### config.mk
export PLATFORM = ihp-sg13g2
export DESIGN_NAME = glitch_sweep
export DESIGN_NICKNAME = d
export VERILOG_FILES = /design/src/rtl/glitch_sweep_pkg.sv /design/src/rtl/glitch_sweep_wb_master_xfer.sv /design/src/rtl/glitch_sweep.sv
export SDC_FILE = /design/constraint.sdc
export NUM_CORES = 1
export LEC_CHECK = 0
export BUFFER_PORTS_ARGS = -buffer_cell sg13g2_buf_2
export CAP_MARGIN = 20
export CORE_MARGIN = 18
export CORE_UTILIZATION = 24
export CTS_BUF_LIST = sg13g2_buf_16
export CTS_CLUSTER_DIAMETER = 100
export DETAILED_ROUTE_END_ITERATION = 10
export GPL_ROUTABILITY_DRIVEN = 1
export GPL_TIMING_DRIVEN = 0
export PLACE_DENSITY_LB_ADDON = 0.25
export SYNTH_ARGS = -nofsm -noshare
export SYNTH_HDL_FRONTEND = slang
export SYNTH_HIERARCHICAL = 1
export SYNTH_SLANG_ARGS = --single-unit
### constraint.sdc
create_clock -name clk_i -period 5.9 [get_ports clk_i]
set_input_delay 0.885 -clock clk_i [delete_from_list [all_inputs] [get_ports clk_i]]
set_output_delay 0.885 -clock clk_i [all_outputs]
set_load 0.01 [all_outputs]
### src/rtl/glitch_sweep_pkg.sv
// Shared glitch defines: register map, sweep FSM encoding and the bus request payload.
package glitch_sweep_pkg;

    localparam int unsigned ADR_W = 4;
    localparam int unsigned DAT_W = 8;
    localparam int unsigned DLY_W = 16;
    localparam int unsigned WID_W = 8;
    localparam int unsigned CNT_W = 16;

    localparam logic [ADR_W-1:0] GLITCH_MODE    = 4'h0;
    localparam logic [ADR_W-1:0] GLITCH_WIDTH   = 4'h1;
    localparam logic [ADR_W-1:0] GLITCH_DELAY_0 = 4'h2;
    localparam logic [ADR_W-1:0] GLITCH_DELAY_1 = 4'h3;
    localparam logic [ADR_W-1:0] GLITCH_STATUS  = 4'h4;

    localparam logic [DAT_W-1:0] STATUS_FIRE  = 8'h01;
    localparam logic [DAT_W-1:0] STATUS_READY = 8'h01;

    typedef enum logic [3:0] {
        ST_IDLE,
        ST_WR_MODE,
        ST_WR_WID,
        ST_WR_DLY0,
        ST_WR_DLY1,
        ST_FIRE,
        ST_SETTLE,
        ST_POLL,
        ST_HOLDOFF,
        ST_NEXT,
        ST_FINISH
    } state_e;

    typedef struct packed {
        logic             we;
        logic [ADR_W-1:0] adr;
        logic [DAT_W-1:0] dat;
    } wb_req_t;

endpackage

### src/rtl/glitch_sweep_wb_master_xfer.sv
// Single Wishbone transfer: launches on req_i, holds the cycle until ack_i, then
// pulses done_o with stb/cyc already low so back-to-back requests leave a gap.
module wb_master_xfer
    import glitch_sweep_pkg::*;
(
    input  logic             clk_i,
    input  logic             rst_i,
    input  logic             req_i,
    input  wb_req_t          req_pld_i,
    output logic             done_o,
    output logic [DAT_W-1:0] rdat_o,
    output logic             busy_o,
    output logic [ADR_W-1:0] adr_o,
    output logic [DAT_W-1:0] dat_o,
    output logic             we_o,
    output logic             stb_o,
    output logic             cyc_o,
    input  logic [DAT_W-1:0] dat_i,
    input  logic             ack_i
);

    typedef enum logic [1:0] {X_IDLE, X_ACTIVE, X_DONE} xstate_e;

    xstate_e          xstate_q, xstate_d;
    wb_req_t          pld_q, pld_d;
    logic             stb_q, stb_d;
    logic             done_q, done_d;
    logic [DAT_W-1:0] rdat_q, rdat_d;

    always_ff @(posedge clk_i or negedge rst_i) begin
        if (!rst_i) begin
            xstate_q <= X_IDLE;
            pld_q    <= '0;
            stb_q    <= 1'b0;
            done_q   <= 1'b0;
            rdat_q   <= '0;
        end else begin
            xstate_q <= xstate_d;
            pld_q    <= pld_d;
            stb_q    <= stb_d;
            done_q   <= done_d;
            rdat_q   <= rdat_d;
        end
    end

    // X_DONE refuses a new request, guaranteeing a stb-low cycle between transfers.
    always_comb begin
        xstate_d = xstate_q;
        pld_d    = pld_q;
        stb_d    = stb_q;
        done_d   = 1'b0;
        rdat_d   = rdat_q;
        case (xstate_q)
            X_IDLE: begin
                if (req_i) begin
                    xstate_d = X_ACTIVE;
                    pld_d    = req_pld_i;
                    stb_d    = 1'b1;
                end
            end
            X_ACTIVE: begin
                if (ack_i) begin
                    xstate_d = X_DONE;
                    stb_d    = 1'b0;
                    done_d   = 1'b1;
                    rdat_d   = dat_i;
                end
            end
            X_DONE: xstate_d = X_IDLE;
            default: begin
                xstate_d = X_IDLE;
                stb_d    = 1'b0;
            end
        endcase
    end

    assign done_o = done_q;
    assign rdat_o = rdat_q;
    assign busy_o = stb_q;
    assign adr_o  = pld_q.adr;
    assign dat_o  = pld_q.dat;
    assign we_o   = pld_q.we;
    assign stb_o  = stb_q;
    assign cyc_o  = stb_q;

endmodule

### src/rtl/glitch_sweep.sv
// Glitch parameter sweep: width outer loop, delay inner loop; each attempt programs the
// glitch slave over Wishbone, fires it and polls status until the glitch has completed.
module glitch_sweep
    import glitch_sweep_pkg::*;
#(
    parameter int unsigned SETTLE       = 4,
    parameter int unsigned POLL_TIMEOUT = 65535,
    parameter int unsigned HOLDOFF      = 16
) (
    input  logic             clk_i,
    input  logic             rst_i,
    input  logic             start_i,
    input  logic             abort_i,
    input  logic [DAT_W-1:0] mode_i,
    input  logic [DLY_W-1:0] dly_start_i,
    input  logic [DLY_W-1:0] dly_stop_i,
    input  logic [DLY_W-1:0] dly_step_i,
    input  logic [WID_W-1:0] wid_start_i,
    input  logic [WID_W-1:0] wid_stop_i,
    input  logic [WID_W-1:0] wid_step_i,
    output logic [ADR_W-1:0] adr_o,
    output logic [DAT_W-1:0] dat_o,
    output logic             we_o,
    output logic             stb_o,
    output logic             cyc_o,
    input  logic [DAT_W-1:0] dat_i,
    input  logic             ack_i,
    output logic             busy_o,
    output logic             done_o,
    output logic             aborted_o,
    output logic             timeout_o,
    output logic [DLY_W-1:0] cur_delay_o,
    output logic [WID_W-1:0] cur_width_o,
    output logic [CNT_W-1:0] attempt_cnt_o
);

    state_e           state_q, state_d;
    logic [DAT_W-1:0] mode_q, mode_d;
    logic [DLY_W-1:0] dly_start_q, dly_start_d, dly_stop_q, dly_stop_d, dly_step_q, dly_step_d;
    logic [WID_W-1:0] wid_start_q, wid_start_d, wid_stop_q, wid_stop_d, wid_step_q, wid_step_d;
    logic [DLY_W-1:0] cur_dly_q, cur_dly_d;
    logic [WID_W-1:0] cur_wid_q, cur_wid_d;
    logic [CNT_W-1:0] attempt_q, attempt_d;
    logic [CNT_W-1:0] wait_q, wait_d;
    logic [CNT_W-1:0] poll_q, poll_d;
    logic             abort_pend_q, abort_pend_d;
    logic             busy_q, busy_d;
    logic             done_q, done_d;
    logic             aborted_q, aborted_d;
    logic             timeout_q, timeout_d;

    logic             xfer_req_c;
    wb_req_t          xfer_pld_c;
    logic             xfer_done;
    logic             xfer_busy;
    logic [DAT_W-1:0] xfer_rdat;

    logic [DLY_W:0]   dly_sum_c;
    logic [WID_W:0]   wid_sum_c;
    logic             dly_wrap_c, wid_wrap_c, bus_state_c, abort_now_c, ready_c;

    wb_master_xfer u_xfer (
        .clk_i     (clk_i),
        .rst_i     (rst_i),
        .req_i     (xfer_req_c),
        .req_pld_i (xfer_pld_c),
        .done_o    (xfer_done),
        .rdat_o    (xfer_rdat),
        .busy_o    (xfer_busy),
        .adr_o     (adr_o),
        .dat_o     (dat_o),
        .we_o      (we_o),
        .stb_o     (stb_o),
        .cyc_o     (cyc_o),
        .dat_i     (dat_i),
        .ack_i     (ack_i)
    );

    always_ff @(posedge clk_i or negedge rst_i) begin
        if (!rst_i) begin
            state_q      <= ST_IDLE;
            mode_q       <= '0;
            dly_start_q  <= '0;
            dly_stop_q   <= '0;
            dly_step_q   <= '0;
            wid_start_q  <= '0;
            wid_stop_q   <= '0;
            wid_step_q   <= '0;
            cur_dly_q    <= '0;
            cur_wid_q    <= '0;
            attempt_q    <= '0;
            wait_q       <= '0;
            poll_q       <= '0;
            abort_pend_q <= 1'b0;
            busy_q       <= 1'b0;
            done_q       <= 1'b0;
            aborted_q    <= 1'b0;
            timeout_q    <= 1'b0;
        end else begin
            state_q      <= state_d;
            mode_q       <= mode_d;
            dly_start_q  <= dly_start_d;
            dly_stop_q   <= dly_stop_d;
            dly_step_q   <= dly_step_d;
            wid_start_q  <= wid_start_d;
            wid_stop_q   <= wid_stop_d;
            wid_step_q   <= wid_step_d;
            cur_dly_q    <= cur_dly_d;
            cur_wid_q    <= cur_wid_d;
            attempt_q    <= attempt_d;
            wait_q       <= wait_d;
            poll_q       <= poll_d;
            abort_pend_q <= abort_pend_d;
            busy_q       <= busy_d;
            done_q       <= done_d;
            aborted_q    <= aborted_d;
            timeout_q    <= timeout_d;
        end
    end

    // Steps are stored already forced to >= 1; the extra sum bit catches wrap past the top.
    assign dly_sum_c   = {1'b0, cur_dly_q} + {1'b0, dly_step_q};
    assign wid_sum_c   = {1'b0, cur_wid_q} + {1'b0, wid_step_q};
    assign dly_wrap_c  = dly_sum_c[DLY_W] || (dly_sum_c[DLY_W-1:0] > dly_stop_q);
    assign wid_wrap_c  = wid_sum_c[WID_W] || (wid_sum_c[WID_W-1:0] > wid_stop_q);
    assign abort_now_c = abort_i || abort_pend_q;
    assign ready_c     = |(xfer_rdat & STATUS_READY);
    assign bus_state_c = (state_q == ST_WR_MODE) || (state_q == ST_WR_WID) ||
                         (state_q == ST_WR_DLY0) || (state_q == ST_WR_DLY1) ||
                         (state_q == ST_FIRE)    || (state_q == ST_POLL);

    // Request payload for the bus state in progress; held off while an abort is pending.
    always_comb begin
        xfer_pld_c = '0;
        xfer_req_c = bus_state_c && !abort_now_c;
        case (state_q)
            ST_WR_MODE: xfer_pld_c = '{we: 1'b1, adr: GLITCH_MODE,    dat: mode_q};
            ST_WR_WID:  xfer_pld_c = '{we: 1'b1, adr: GLITCH_WIDTH,   dat: cur_wid_q};
            ST_WR_DLY0: xfer_pld_c = '{we: 1'b1, adr: GLITCH_DELAY_0, dat: cur_dly_q[7:0]};
            ST_WR_DLY1: xfer_pld_c = '{we: 1'b1, adr: GLITCH_DELAY_1, dat: cur_dly_q[15:8]};
            ST_FIRE:    xfer_pld_c = '{we: 1'b1, adr: GLITCH_STATUS,  dat: STATUS_FIRE};
            ST_POLL:    xfer_pld_c = '{we: 1'b0, adr: GLITCH_STATUS,  dat: '0};
            default:    xfer_pld_c = '0;
        endcase
    end

    always_comb begin
        state_d      = state_q;
        mode_d       = mode_q;
        dly_start_d  = dly_start_q;
        dly_stop_d   = dly_stop_q;
        dly_step_d   = dly_step_q;
        wid_start_d  = wid_start_q;
        wid_stop_d   = wid_stop_q;
        wid_step_d   = wid_step_q;
        cur_dly_d    = cur_dly_q;
        cur_wid_d    = cur_wid_q;
        attempt_d    = attempt_q;
        wait_d       = wait_q;
        poll_d       = poll_q;
        abort_pend_d = abort_pend_q;
        timeout_d    = timeout_q;
        aborted_d    = 1'b0;

        case (state_q)
            ST_IDLE: begin
                if (start_i) begin
                    mode_d       = mode_i;
                    dly_start_d  = dly_start_i;
                    dly_stop_d   = dly_stop_i;
                    dly_step_d   = (dly_step_i == '0) ? DLY_W'(1) : dly_step_i;
                    wid_start_d  = wid_start_i;
                    wid_stop_d   = wid_stop_i;
                    wid_step_d   = (wid_step_i == '0) ? WID_W'(1) : wid_step_i;
                    cur_dly_d    = dly_start_i;
                    cur_wid_d    = wid_start_i;
                    attempt_d    = '0;
                    timeout_d    = 1'b0;
                    abort_pend_d = 1'b0;
                    if ((dly_start_i > dly_stop_i) || (wid_start_i > wid_stop_i)) begin
                        state_d = ST_FINISH;
                    end else begin
                        state_d = ST_WR_MODE;
                    end
                end
            end
            ST_WR_MODE: if (xfer_done) state_d = ST_WR_WID;
            ST_WR_WID:  if (xfer_done) state_d = ST_WR_DLY0;
            ST_WR_DLY0: if (xfer_done) state_d = ST_WR_DLY1;
            ST_WR_DLY1: if (xfer_done) state_d = ST_FIRE;
            ST_FIRE: begin
                if (xfer_done) begin
                    attempt_d = (attempt_q == '1) ? attempt_q : attempt_q + CNT_W'(1);
                    wait_d    = '0;
                    state_d   = ST_SETTLE;
                end
            end
            ST_SETTLE: begin
                if (32'(wait_q) + 32'd1 >= SETTLE) begin
                    poll_d  = '0;
                    state_d = ST_POLL;
                end else begin
                    wait_d = wait_q + CNT_W'(1);
                end
            end
            ST_POLL: begin
                if (xfer_done) begin
                    if (ready_c) begin
                        wait_d  = '0;
                        state_d = ST_HOLDOFF;
                    end else if (32'(poll_q) + 32'd1 >= POLL_TIMEOUT) begin
                        timeout_d = 1'b1;
                        aborted_d = 1'b1;
                        state_d   = ST_IDLE;
                    end else begin
                        poll_d = poll_q + CNT_W'(1);
                    end
                end
            end
            ST_HOLDOFF: begin
                if (32'(wait_q) + 32'd1 >= HOLDOFF) begin
                    state_d = ST_NEXT;
                end else begin
                    wait_d = wait_q + CNT_W'(1);
                end
            end
            ST_NEXT: begin
                if (!dly_wrap_c) begin
                    cur_dly_d = dly_sum_c[DLY_W-1:0];
                    state_d   = ST_WR_WID;
                end else if (!wid_wrap_c) begin
                    cur_dly_d = dly_start_q;
                    cur_wid_d = wid_sum_c[WID_W-1:0];
                    state_d   = ST_WR_WID;
                end else begin
                    state_d = ST_FINISH;
                end
            end
            ST_FINISH: state_d = ST_IDLE;
            default:   state_d = ST_IDLE;
        endcase

        // Abort waits for an open bus cycle to ack; otherwise it takes effect at once and
        // overrides whatever the state logic decided this cycle, including a poll timeout.
        if ((state_q != ST_IDLE) && (state_q != ST_FINISH)) begin
            if (xfer_busy) begin
                if (abort_i) abort_pend_d = 1'b1;
            end else if (abort_now_c) begin
                state_d      = ST_IDLE;
                aborted_d    = 1'b1;
                abort_pend_d = 1'b0;
                timeout_d    = timeout_q;
            end
        end

        busy_d = (state_d != ST_IDLE);
        done_d = (state_d == ST_FINISH);
    end

    assign busy_o        = busy_q;
    assign done_o        = done_q;
    assign aborted_o     = aborted_q;
    assign timeout_o     = timeout_q;
    assign cur_delay_o   = cur_dly_q;
    assign cur_width_o   = cur_wid_q;
    assign attempt_cnt_o = attempt_q;

endmodule
======== Yosys cells after proc, flatten, opt, wreduce, memory -nomap -nowiden ========
Index checks and enable logic that the tools add are counted.
storage, ports and cells
  register bits after elaboration ......... 171
  input port bits ......................... 93
  output and inout port bits .............. 59
  word-level logic and storage cells ...... 174
cells by class
  add/subtract/negate cells ............... 7
  magnitude comparators ................... 7
  equality and inequality tests ........... 30
  multiplexer cells ....................... 73
  bitwise gates (word level) .............. 1
  reduce and logical (&&, ||, !) cells .... 32
operators by type and width
  cell                     count
  $mux W16                 16
  $pmux W16 S2             3
  $pmux W13 S6             1
  $mux W4                  17
  $pmux W16 S4             1
  $add A16 B1 Y16 const B  3
  $pmux W4 S10             1
  $add A16 B1 Y17 const B  2
  $ge A32 B3 Y1 const B    1
  $gt A16 B16 Y1           2
  $mux W8                  4
  $mux W1                  24
  $ne A2 B2 Y1 const B     10
  $add A16 B16 Y17         1
  $ge A17 B16 Y1 const B   1
  $ge A17 B5 Y1 const B    1
  $eq A16 B16 Y1 const B   1
  $eq A4 B3 Y1 const B     4
  $gt A8 B8 Y1             2
  $logic_not A16 Y1        1
  $pmux W8 S2              1
  $eq A4 B4 Y1 const B     3
  $reduce_bool A4 Y1       3
  $add A8 B8 Y9            1
  other kinds (25)         46

======== Logic depth before layout (Yosys ltp) ========
Gate-level depths: netlist of run 1.
  depth after elaboration ................. 10
  depth in mapped cells ................... 20
  gate-level depth less buffers ........... 14

======== Modules after synthesis ========
Netlist of run 1, hierarchy kept.
modules (own cells, without submodules)
  module          times used  cells an instance  area an instance (sq um)  seq. area each (sq um)
  glitch_sweep    1           1319               19102.2                   7495.3
  wb_master_xfer  1           61                 1760.0                    1224.7

======== Least setup slack after synthesis of run 1 ========
Ideal clock, no wire load.
  path kind ............................... register to register
  start point ............................. register cur_dly_q[0], in the netlist cur_delay_o[0]
  end point ............................... register cur_wid_q[3], in the netlist cur_width_o[3]
  library setup time ...................... 0.122 ns
  data arrival time ....................... 2.337 ns
  data required time ...................... 5.778 ns
  path slack .............................. 3.441 ns
  cell stages (with the launch flop) ...... 19
  path buffers ............................ 4
  clock period less this slack ............ 2.459 ns
  cell sequence ........................... dfrbpq_1 buf_8 a21o_2 o21ai_1 buf_2 a21o_1 buf_8 nand2_1 or3_2 and4_2 a221oi_1 and4_1 a21oi_2 a21oi_2 a21oi_2 nor4_2 or2_1 buf_8 mux2_1
on the way
  word-level cells in the longest chain between the ends .. 5
ends and longest elaborated chain
  item                           line                 text
  from (decl)                    glitch_sweep.sv:41   logic [DLY_W-1:0] cur_dly_q, cur_dly_d;
  from (signal assigned)         glitch_sweep.sv:108  cur_dly_q <= cur_dly_d;
  $add A16 B16 Y17 *             glitch_sweep.sv:122  assign dly_sum_c = {1'b0, cur_dly_q} + {1'b0, dly_step_q};
  $gt A16 B16 Y1                 glitch_sweep.sv:124  assign dly_wrap_c = dly_sum_c[DLY_W] || (dly_sum_c[DLY_W-1:0] > dly_stop_q);
  $logic_or A1 B1 Y1 *           glitch_sweep.sv:124
  $ne A2 B2 Y1 (no line) *       n/a
  $reduce_and A4 Y1 (no line) *  n/a
  to (signal assigned)           glitch_sweep.sv:109  cur_wid_q <= cur_wid_d;
  to (decl)                      glitch_sweep.sv:42   logic [WID_W-1:0] cur_wid_q, cur_wid_d;
Every way passes the cells marked *; elsewhere a longest branch is shown, timed or not.
A chain may end at the register's enable or synchronous reset.

======== Worst setup path in the final report of run 1 ========
  start point ............................. register cur_dly_q[5], in the netlist cur_delay_o[5]
  end point ............................... register cur_dly_q[4], in the netlist cur_delay_o[4]
on the way
  word-level cells in the longest chain between the ends .. 5
  elaborated cells between the ends (all ways) .. 7
  those cells by class .................... add/sub: 1; order compare: 1; eq/ne: 1; mux: 2; reduce/logical: 2
ends and longest elaborated chain
  item                                                                line
  $add A16 B16 Y17 *                                                  glitch_sweep.sv:122
  $gt A16 B16 Y1                                                      glitch_sweep.sv:124
  $logic_or A1 B1 Y1 *                                                glitch_sweep.sv:124
  $ne A3 B3 Y1 (no line) / $mux W16 (equally long branches)           n/a
  $reduce_and A3 Y1 (no line) / $pmux W16 S2 (equally long branches)  n/a
Marked as above.

==> results of run 1 <==
## flip-flops by register name, summed over array words and instances, names as in the netlist, 2 cells and up
name	count
u_xfer/xstate_q	2
u_xfer/dat_o	8
mode_q	8
dly_start_q	16
wait_q	16
dly_step_q	16
attempt_cnt_o	16
wid_step_q	8
cur_width_o	8
cur_delay_o	16
poll_q	16
u_xfer/adr_o	4
state_q	4
wid_stop_q	8
dly_stop_q	16
## worst max-delay path by stage
stage / startpoint / to / slack [ns] / cells after the start
after floorplan: cur_delay_o[0] / cur_width_o[3] / 3.44 / 18
after global placement: rst_i / attempt_cnt_o[7] / 2.37 / 1
after detailed placement: cur_delay_o[8] / cur_delay_o[13] / 2.26 / 23
after CTS: cur_delay_o[8] / cur_delay_o[13] / 2.22 / 23
after global routing: cur_delay_o[5] / cur_delay_o[8] / 1.86 / 24
final: cur_delay_o[5] / cur_delay_o[4] / 2.21 / 23
## through the flow
| step | utilization | worst slack, ns |
|---|---|---|
| 2_1_floorplan | - | 3.44 |
| 3_3_place_gp | 0.260 | 2.37 |
| 3_5_place_dp | 0.266 | 2.26 |
| 4_1_cts | 0.294 | 2.22 |
| 5_1_grt | 0.294 | 1.86 |
| 6_report | 0.294 | 2.21 |
## cell type report
type | count | area share
sequential | 171 | 0.341
multi-input combinational | 1006 | 0.422
tie | 1 | 0.000296
timing repair buffer | 222 | 0.0763
clock buffer | 49 | 0.0905
buffer | 113 | 0.0501
clock inverter | 11 | 0.00244
inverter | 75 | 0.0169
## worst reg2reg max path, delay by kind of cell, from the launching register on
family | cells | stage delay (ns)
AO/OA/AOI/OAI | 6 | 0.77
buffers and inverters | 10 | 1.38
flip-flops | 1 | 0.23
AND/OR/NAND/NOR | 7 | 1.19
## per-layer routing
metal	vias up	track usage
Metal5	-	0
Metal4	2	0.00206
Metal3	234	0.113
Metal2	5000	0.161
Metal1	5402	-
## power by group
group	internal, mW	switching [mW]
clock network	1.21	0.478
logic	1.41	1.81
registers	2.11	0.191
==> impl_metrics.csv, run 1 <==
group,metric,value,unit
timing,skew,0.0184,ns
finish,final_nets,1732,
power,power,7.20,mW
power,power_per_cell_area,293,mW/mm^2
critical_path,path_buf_inv,10,
timing,maxSlewViolCount,0,
outcome,violations,"max-fanout violations",
global_route,grt_antenna_before_repair,0,
clock_network,htree_levels,5,
timing,max_clock_freq,271,MHz
power,ir_drop,0.00911,V
critical_path,cpMaxStageDelayCell,"nor4_1",
detailed_routing,drc,0,
global_route,grt_max_degree,17,
critical_path,critical_path_arrival,3.85,ns
clock_network,root_buffer,"buf_16",
critical_path,crit_path_end_kind,"flip-flop",
detailed_routing,metal2Wirelength,28.6,mm
critical_path,path_delay_family,"buffers and inverters",
clock_network,hold_buffers,0,
placed_design,placed_area,0.0223,mm^2
finish,n_antenna_cell,0,
clock_network,cts_setup_buffers,0,
timing,setup_tns,0,ns
critical_path,crit_chain,"buf_4 > buf_1 > nor2_1 > nor4_1 > or3_2 > buf_4 > buf_4 > buf_1 > nand3_1 > and4_2 > a221oi_1 > and4_1 > a21oi_2 > a21oi_2 > o21ai_1 > o21ai_1 > buf_4 > buf_1 > or2_1 > buf_8 > buf_8 > buf_1 > o21ai_1",
floorplan,initial_core_util,0.244,
detailed_routing,wl_metal3,25.9,mm
flow_run,maxCapViolCount,0,
detailed_routing,routed.top_layer,"Metal5",
detailed_routing,vias,10600,
critical_path,reg2reg_depth,23,
timing,whs,0.272,ns
floorplan,dieArea,0.107,mm^2
finish,fin_cells,1648,
synth,syn-num-nets,1459,
power,p_leak,3830,nW
timing,drv_fanout,1,
finish,layout_common_cells,"189 x o21ai_1, 171 x dfrbpq_1, 160 x buf_2",
global_route,grt_overflow,0,
critical_path,max_stage_delay,0.28,ns
critical_path,timing.rr.end,"cur_delay_o[4]",
detailed_routing,wl_metal4,1.95,mm
finish,drive_gt1_frac,0.160,
global_route,grt_pass1_vias,10800,
timing,setup_violations,0,
floorplan,tapcell.inserted,0,
critical_path,crit_required,6.06,ns
finish,final_common_cell,"o21ai_1",
placed_design,gp_congestion,0.486,
timing,worstMarginPinSlew,0.657,ns
critical_path,crit_path_start_kind,"flip-flop",
synth,syn_inst,1366,
floorplan,boundaryPins,152,
clock_network,cts_resized,0,
hold_path,holdPathEnd,"wait_q[11]",
floorplan,fp.dieW,328,um
detailed_routing,ant_nets,0,
timing,hold_viol_final,0,
finish,seqCellArea,0.00838,mm^2
finish,fillers,5643,
placed_design,port-buffer-count,144,
timing,fin_crit,3.69,ns
global_route,track_usage,0.0681,
clock_network,cts_tree,"done",
timing,rsz0062_at_grt,"no",
floorplan,rows,76,
detailed_routing,wl_per_cell,34.2,um
hold_path,worstHoldStart,"wait_q[11]",
critical_path,reg2reg_from,"cur_delay_o[5]",
detailed_routing,firstDrtPassIters,4,
placed_design,dp_cells,1588,
hold_path,hold_path_depth,1,
finish,stdcell_area,0.0245,mm^2
synth,synth_warnings,4,
critical_path,reg2reg_slack,2.21,ns
clock_network,clockBufferDepth,3,
global_route,grt_pass1_wl,81.7,mm
clock_network,cts.sinks,171,
timing,fin_crit_sh,0.626,
synth,synth_area,0.0204,mm^2
detailed_routing,drt_iter0_markers,644,
placed_design,hpwl,46.0,mm
floorplan,chipHeight,328,um
finish,syn2layout_area_growth,20.4,%
clock_network,cts-buffers-inserted,49,
detailed_routing,wirelength,56.4,mm
clock_network,cts.clk_slew.worst_paths,0.02,ns
finish,multi_input_area,0.0104,mm^2
critical_path,crit_fanout,8,
timing,relSlewSlack,0.738,
floorplan,core-area,0.0836,mm^2
detailed_routing,routed_via_density,6.46,
synth,synth.avg_cell_area,14.9,um^2
hold_path,hold_path.class,"reg2reg",
critical_path,worstSetupPathType,"reg2reg",
outcome,status,"finished with violations",
clock_network,clock_latency,0.31,ns
Power figures use the tool's default switching activity.
==> run 2: changes to the inputs <==
==> constraint.sdc (replaced) <==
create_clock -name clk_i -period 3.2 [get_ports clk_i]
set_input_delay 0.48 -clock clk_i [delete_from_list [all_inputs] [get_ports clk_i]]
set_output_delay 0.48 -clock clk_i [all_outputs]
set_load 0.01 [all_outputs]
==> run 2 against run 1 <==
Compared with the run above: the run still ends with max-fanout violations unresolved; critical endpoint unchanged; clock power is 84% higher; flip-flop and latch count stayed put; maximum frequency is 23% higher; via count is 1.0% higher; global-route usage hardly changed; non-clock buffer count is 29 higher; register-to-register slack worse by 2.0 ns; critical path type unchanged.
==> impl_metrics.csv, run 2 (same netlist as run 1, synthesis figures left out) <==
group,metric,value,unit
floorplan,initial_core_util,0.244,
clock_network,cts-buffers-inserted,49,
critical_path,critical_path_arrival,3.16,ns
power,ir_drop,0.0163,V
detailed_routing,firstDrtPassIters,4,
critical_path,crit_fanout,8,
clock_network,root_buffer,"buf_16",
global_route,grt_max_degree,17,
floorplan,boundaryPins,152,
clock_network,htree_levels,5,
critical_path,cpMaxStageDelayCell,"nor4_2",
finish,seqCellArea,0.00838,mm^2
floorplan,tapcell.inserted,0,
floorplan,dieArea,0.107,mm^2
detailed_routing,drt_iter0_markers,628,
power,power,13.8,mW
finish,fillers,5639,
timing,skew,0.0157,ns
clock_network,cts.clk_slew.worst_paths,0.02,ns
floorplan,chipHeight,328,um
detailed_routing,drc,0,
detailed_routing,wirelength,57.0,mm
timing,rsz0062_at_grt,"yes",
detailed_routing,routed_via_density,6.41,
timing,hold_viol_final,0,
placed_design,placed_area,0.0223,mm^2
finish,stdcell_area,0.0250,mm^2
detailed_routing,vias,10700,
timing,relSlewSlack,0.748,
global_route,track_usage,0.0683,
critical_path,crit_chain,"and3_2 > nor3_2 > nor4_2 > o21ai_1 > a221oi_1 > buf_2 > nand2_1 > a221oi_1 > nor3_2 > o21ai_1 > a21oi_2 > o21ai_1 > o21ai_1 > buf_4 > buf_4 > or2_1 > buf_8 > buf_8 > buf_8 > o21ai_1",
timing,max_clock_freq,333,MHz
floorplan,rows,76,
critical_path,path_common_cell,"o21ai_1",
critical_path,path_buf_inv,6,
finish,multi_input_area,0.0105,mm^2
power,p_leak,3810,nW
finish,fin_util,0.299,
critical_path,crit_path_end_kind,"flip-flop",
global_route,grt_pass1_wl,82.1,mm
hold_path,hold_path.class,"reg2reg",
critical_path,crit_required,3.35,ns
outcome,status,"finished with violations",
detailed_routing,wl_per_cell,34.0,um
timing,fin_ws,0.196,ns
outcome,violations,"max-fanout violations",
critical_path,worstSetupPathType,"reg2reg",
finish,final_nets,1761,
finish,final_common_cell,"o21ai_1",
critical_path,max_stage_delay,0.30,ns
timing,worstMarginPinSlew,0.632,ns
finish,drive_gt1_frac,0.177,
clock_network,cts.sinks,171,
clock_network,clockBufferDepth,3,
power,power_per_cell_area,551,mW/mm^2
floorplan,core-area,0.0836,mm^2
finish,n_antenna_cell,0,
timing,whs,0.272,ns
clock_network,hold_buffers,0,
finish,layout_common_cells,"189 x o21ai_1, 170 x dfrbpq_1, 169 x buf_2",
timing,setup_violations,0,
flow_run,maxCapViolCount,0,
global_route,grt_pass1_vias,10800,
timing,maxSlewViolCount,0,
placed_design,dp_slack,-0.439,ns
placed_design,port-buffer-count,144,
placed_design,hpwl,46.0,mm
floorplan,fp.dieW,328,um
detailed_routing,ant_nets,0,
critical_path,crit_path_start_kind,"flip-flop",
timing,fin_crit_sh,0.939,
clock_network,cts_tree,"done",
placed_design,gp_congestion,0.486,
global_route,grt_overflow,0,
critical_path,path_delay_family,"compound AO/OA/AOI/OAI gates",
finish,syn2layout_area_growth,22.6,%
global_route,grt_antenna_before_repair,0,
timing,fin_crit,3.00,ns
clock_network,clock_latency,0.30,ns
timing,drv_fanout,1,
run 2: cell types whose count changed in the layout (fill, tap and decap cells not counted), sizes merged:
cell and change:
buf +29
run 2: per-layer routing:
layer,up-vias,track usage,wire (um)
Metal1,5466,-,-
Metal2,5060,0.162,29100
Metal3,216,0.113,25900
Metal4,3,0.00277,1900
Metal5,-,0,40
run 2: final timing paths:
path	from	end	slack [ns]	cells past startpoint
worst max register to register	dly_step_q[1]	cur_delay_o[4]	0.20	20
worst max-delay path	dly_step_q[1]	cur_delay_o[4]	0.20	20
worst min register to register	wait_q[11]	wait_q[11]	0.27	1
worst min-delay path	wait_q[11]	wait_q[11]	0.27	1
max in group asynchronous	rst_i	u_xfer/dat_o[7]	1.55	6
min in group asynchronous	rst_i	dly_stop_q[4]	0.75	3
run 2: layout make-up:
| cell class | instances | share of cell area |
|---|---|---|
| plain buffers | 112 | 0.0496 |
| repair buffers | 252 | 0.0886 |
| inverters | 75 | 0.0165 |
| flip-flops and latches | 171 | 0.335 |
| clock inverters | 11 | 0.00239 |
| tie cells | 1 | 0.000290 |
| multi-input cells | 1006 | 0.419 |
| clock buffers | 49 | 0.0889 |
run 2: worst register-to-register path, stage delays in order, from the launching register on:
cell and delay (ns):
dfrbpq_1 0.27, and3_2 0.21, nor3_2 0.05, nor4_2 0.30, o21ai_1 0.17, a221oi_1 0.19
buf_2 0.14, nand2_1 0.07, a221oi_1 0.23, nor3_2 0.09, o21ai_1 0.13, a21oi_2 0.14
o21ai_1 0.12, o21ai_1 0.09, buf_4 0.09, buf_4 0.10, or2_1 0.13, buf_8 0.09
buf_8 0.08, buf_8 0.09, o21ai_1 0.11
run 2: report_power, final:
part	internal (mW)	switching (mW)
Sequential	3.89	0.365
Combinational	2.90	3.50
Clock	2.23	0.881
Total	9.02	4.75
run 2: what timing repair did:
action                                 in CTS  in global routing
pin swaps                                   5                 24
setup endpoints to repair                  23                 22
endpoints found under the hold margin       0                  0
setup buffers                               6                 24
resized for setup                          16                 28
run 2: stage by stage:
step | TNS, ns | cells
detailed placement | -5.46 | 1588
global route | -0.0290 | 1677
global placement | 0 | 1510
finish | 0 | 1677
floorplan | 0 | 1366
CTS | 0 | 1654
==> run 3: changes to the inputs <==
--- a/config.mk
+++ b/config.mk
@@ -5,8 +5,9 @@
 export SDC_FILE = /design/constraint.sdc
 export NUM_CORES = 1
 export LEC_CHECK = 0
+export ABC_AREA = 1
 export BUFFER_PORTS_ARGS = -buffer_cell sg13g2_buf_2
-export CAP_MARGIN = 20
+export CAP_MARGIN = 40
 export CORE_MARGIN = 18
 export CORE_UTILIZATION = 24
 export CTS_BUF_LIST = sg13g2_buf_16
==> run 3 against run 2 <==
Compared with the run above: the flow still finishes with violations (max-fanout violations); setup slack improved by 0.093 ns; flip-flop and latch count is the same; critical path type unchanged; highest routed layer is now Metal4; register-to-register slack improved by 0.09 ns; sequential power up 2%; total power decreased by 18%; clock skew shrank 0.0079 ns; largest cell class unchanged; synthesized cell count is 0.29% higher; core utilization decreased by 0.20 points; global-route usage down 0.33 points.
==> impl_metrics.csv, run 3 <==
group,metric,value,unit
outcome,status,"finished with violations",
outcome,violations,"max-fanout violations",
power,ir_drop,0.00841,V
critical_path,startpoint,"dly_step_q[1]",
hold_path,worstHoldStart,"wait_q[15]",
detailed_routing,firstDrtPassIters,4,
finish,layout_common_cells,"310 x nand2_1, 182 x inv_1, 167 x dfrbpq_1",
detailed_routing,drt_iter0_markers,462,
power,pwr-share-comb,0.342,
power,pwr-share-seq,0.383,
floorplan,boundaryPins,152,
critical_path,reg2reg_from,"dly_step_q[1]",
power,power,11.3,mW
detailed_routing,vias,9565,
floorplan,tapcell.inserted,0,
floorplan,rows,73,
floorplan,core-area,0.0767,mm^2
power,p_leak,3480,nW
finish,final_common_cell,"nand2_1",
critical_path,path_common_cell,"nand2_2",
finish,drive_gt1_frac,0.167,
clock_network,cts.clk_slew.worst_paths,0.02,ns
clock_network,cts_tree,"done",
global_route,grt_antenna_before_repair,0,
power,clkPwrFrac,0.275,
timing,hold_viol_final,0,
global_route,grt_overflow,0,
detailed_routing,ant_nets,0,
placed_design,hpwl,40.4,mm
global_route,grt_max_degree,17,
finish,final_nets,1740,
placed_design,port-buffer-count,143,
clock_network,cts-buffers-inserted,49,
flow_run,maxCapViolCount,0,
power,power_per_cell_area,496,mW/mm^2
clock_network,clockBufferDepth,3,
critical_path,crit_path_end_kind,"flip-flop",
critical_path,crit_path_start_kind,"flip-flop",
floorplan,dieArea,0.0987,mm^2
global_route,track_usage,0.0650,
timing,setup_violations,0,
power,sw_frac_of_total,0.322,
timing,fin_crit,2.91,ns
finish,n_antenna_cell,0,
global_route,grt_pass1_vias,10100,
clock_network,hold_buffers,0,
clock_network,clock_latency,0.29,ns
timing,drv_fanout,1,
critical_path,critical_path_arrival,3.08,ns
synth,synth.avg_cell_area,13.6,um^2
critical_path,path_delay_family,"simple AND/OR/NAND/NOR gates",
clock_network,htree_levels,5,
timing,maxSlewViolCount,0,
floorplan,fp.dieW,314,um
timing,whs,0.278,ns
detailed_routing,wl_per_cell,29.5,um
detailed_routing,routed_via_density,5.78,
clock_network,cts.sinks,171,
detailed_routing,wirelength,48.9,mm
synth,synth_warnings,4,
critical_path,worstSetupPathType,"reg2reg",
critical_path,path_buf_inv,4,
critical_path,cpMaxStageDelayCell,"dfrbpq_1",
placed_design,gp_congestion,0.517,
synth,synth_area,0.0186,mm^2
synth,syn_inst,1370,
hold_path,hold_path.class,"reg2reg",
timing,relSlewSlack,0.837,
timing,fin_crit_sh,0.910,
floorplan,initial_core_util,0.242,
synth,syn-num-nets,1463,
floorplan,chipHeight,314,um
timing,worstMarginPinSlew,0.410,ns
critical_path,max_stage_delay,0.24,ns
clock_network,root_buffer,"buf_16",
detailed_routing,drc,0,
finish,syn2layout_area_growth,22.7,%
global_route,grt_pass1_wl,72.5,mm
timing,max_clock_freq,344,MHz
power,p_int,7.66,mW
critical_path,crit_fanout,8,
critical_path,crit_required,3.37,ns
power,p_sw,3.65,mW
timing,skew,0.00779,ns
==> run 3: cell count changes in the layout (fill, tap and decap cells not counted), sizes merged, moves of 23 or more <==
cell and delta:
nand2 +208, nor4 -25, o21ai -100, a221oi -24
and2 -26, buf -90, mux2 -51, nor2 +51
a22oi -23, nand3 +49, inv +100
==> run 3: layout make-up <==
cell class	count	area, um^2
Buffer	48	441
Timing Repair Buffer	226	1920
Multi-Input combinational cell	975	8800
Clock inverter	11	59.9
Fill cell	5260	53900
Inverter	175	963
Sequential cell	171	8380
Tie cell	1	7.26
Clock buffer	49	2220
==> run 3: through the flow <==
step	setup TNS, ns	util	instance area (um^2)	setup WS (ns)	cells
floorplan	0	-	18600	1.00	1370
global placement	0	0.259	19900	0.136	1513
detailed placement	-0.0538	0.266	20400	-0.0344	1584
CTS	0	0.296	22700	0.0586	1645
global route	-0.0117	0.297	22800	-0.00590	1656
finish	0	0.297	22800	0.289	1656
==> run 3: final timing paths <==
path,endpoint,cells past startpoint,slack (ns)
min in group asynchronous,u_xfer/dat_o[7],2,0.63
hold reg to reg,wait_q[15],1,0.28
max in group asynchronous,wait_q[7],6,1.40
setup reg to reg,cur_delay_o[12],29,0.29
hold / removal,wait_q[15],1,0.28
setup / recovery,cur_delay_o[12],29,0.29
==> run 3: per-layer routing <==
metal,GRT usage,vias up,wire length [um]
Metal5,0,-,0
Metal4,0,0,784
Metal3,0.119,138,24700
Metal2,0.143,4332,23300
Metal1,-,5095,-
==> run 3: timing repair <==
action,4_1_cts,5_1_grt
setup endpoints to repair,5,12
cloned,0,0
gates resized for setup,5,9
setup buffers,1,11
pin swaps,1,6
==> run 3: power by group through the flow <==
stage | Sequential, mW | Clock [mW] | Combinational [mW]
floorplan | 4.18 | 0 | 2.62
global placement | 4.38 | 0 | 3.64
detailed placement | 4.37 | 0 | 3.80
CTS | 4.35 | 3.14 | 3.83
global route | 4.43 | 3.23 | 4.37
finish | 4.33 | 3.11 | 3.87
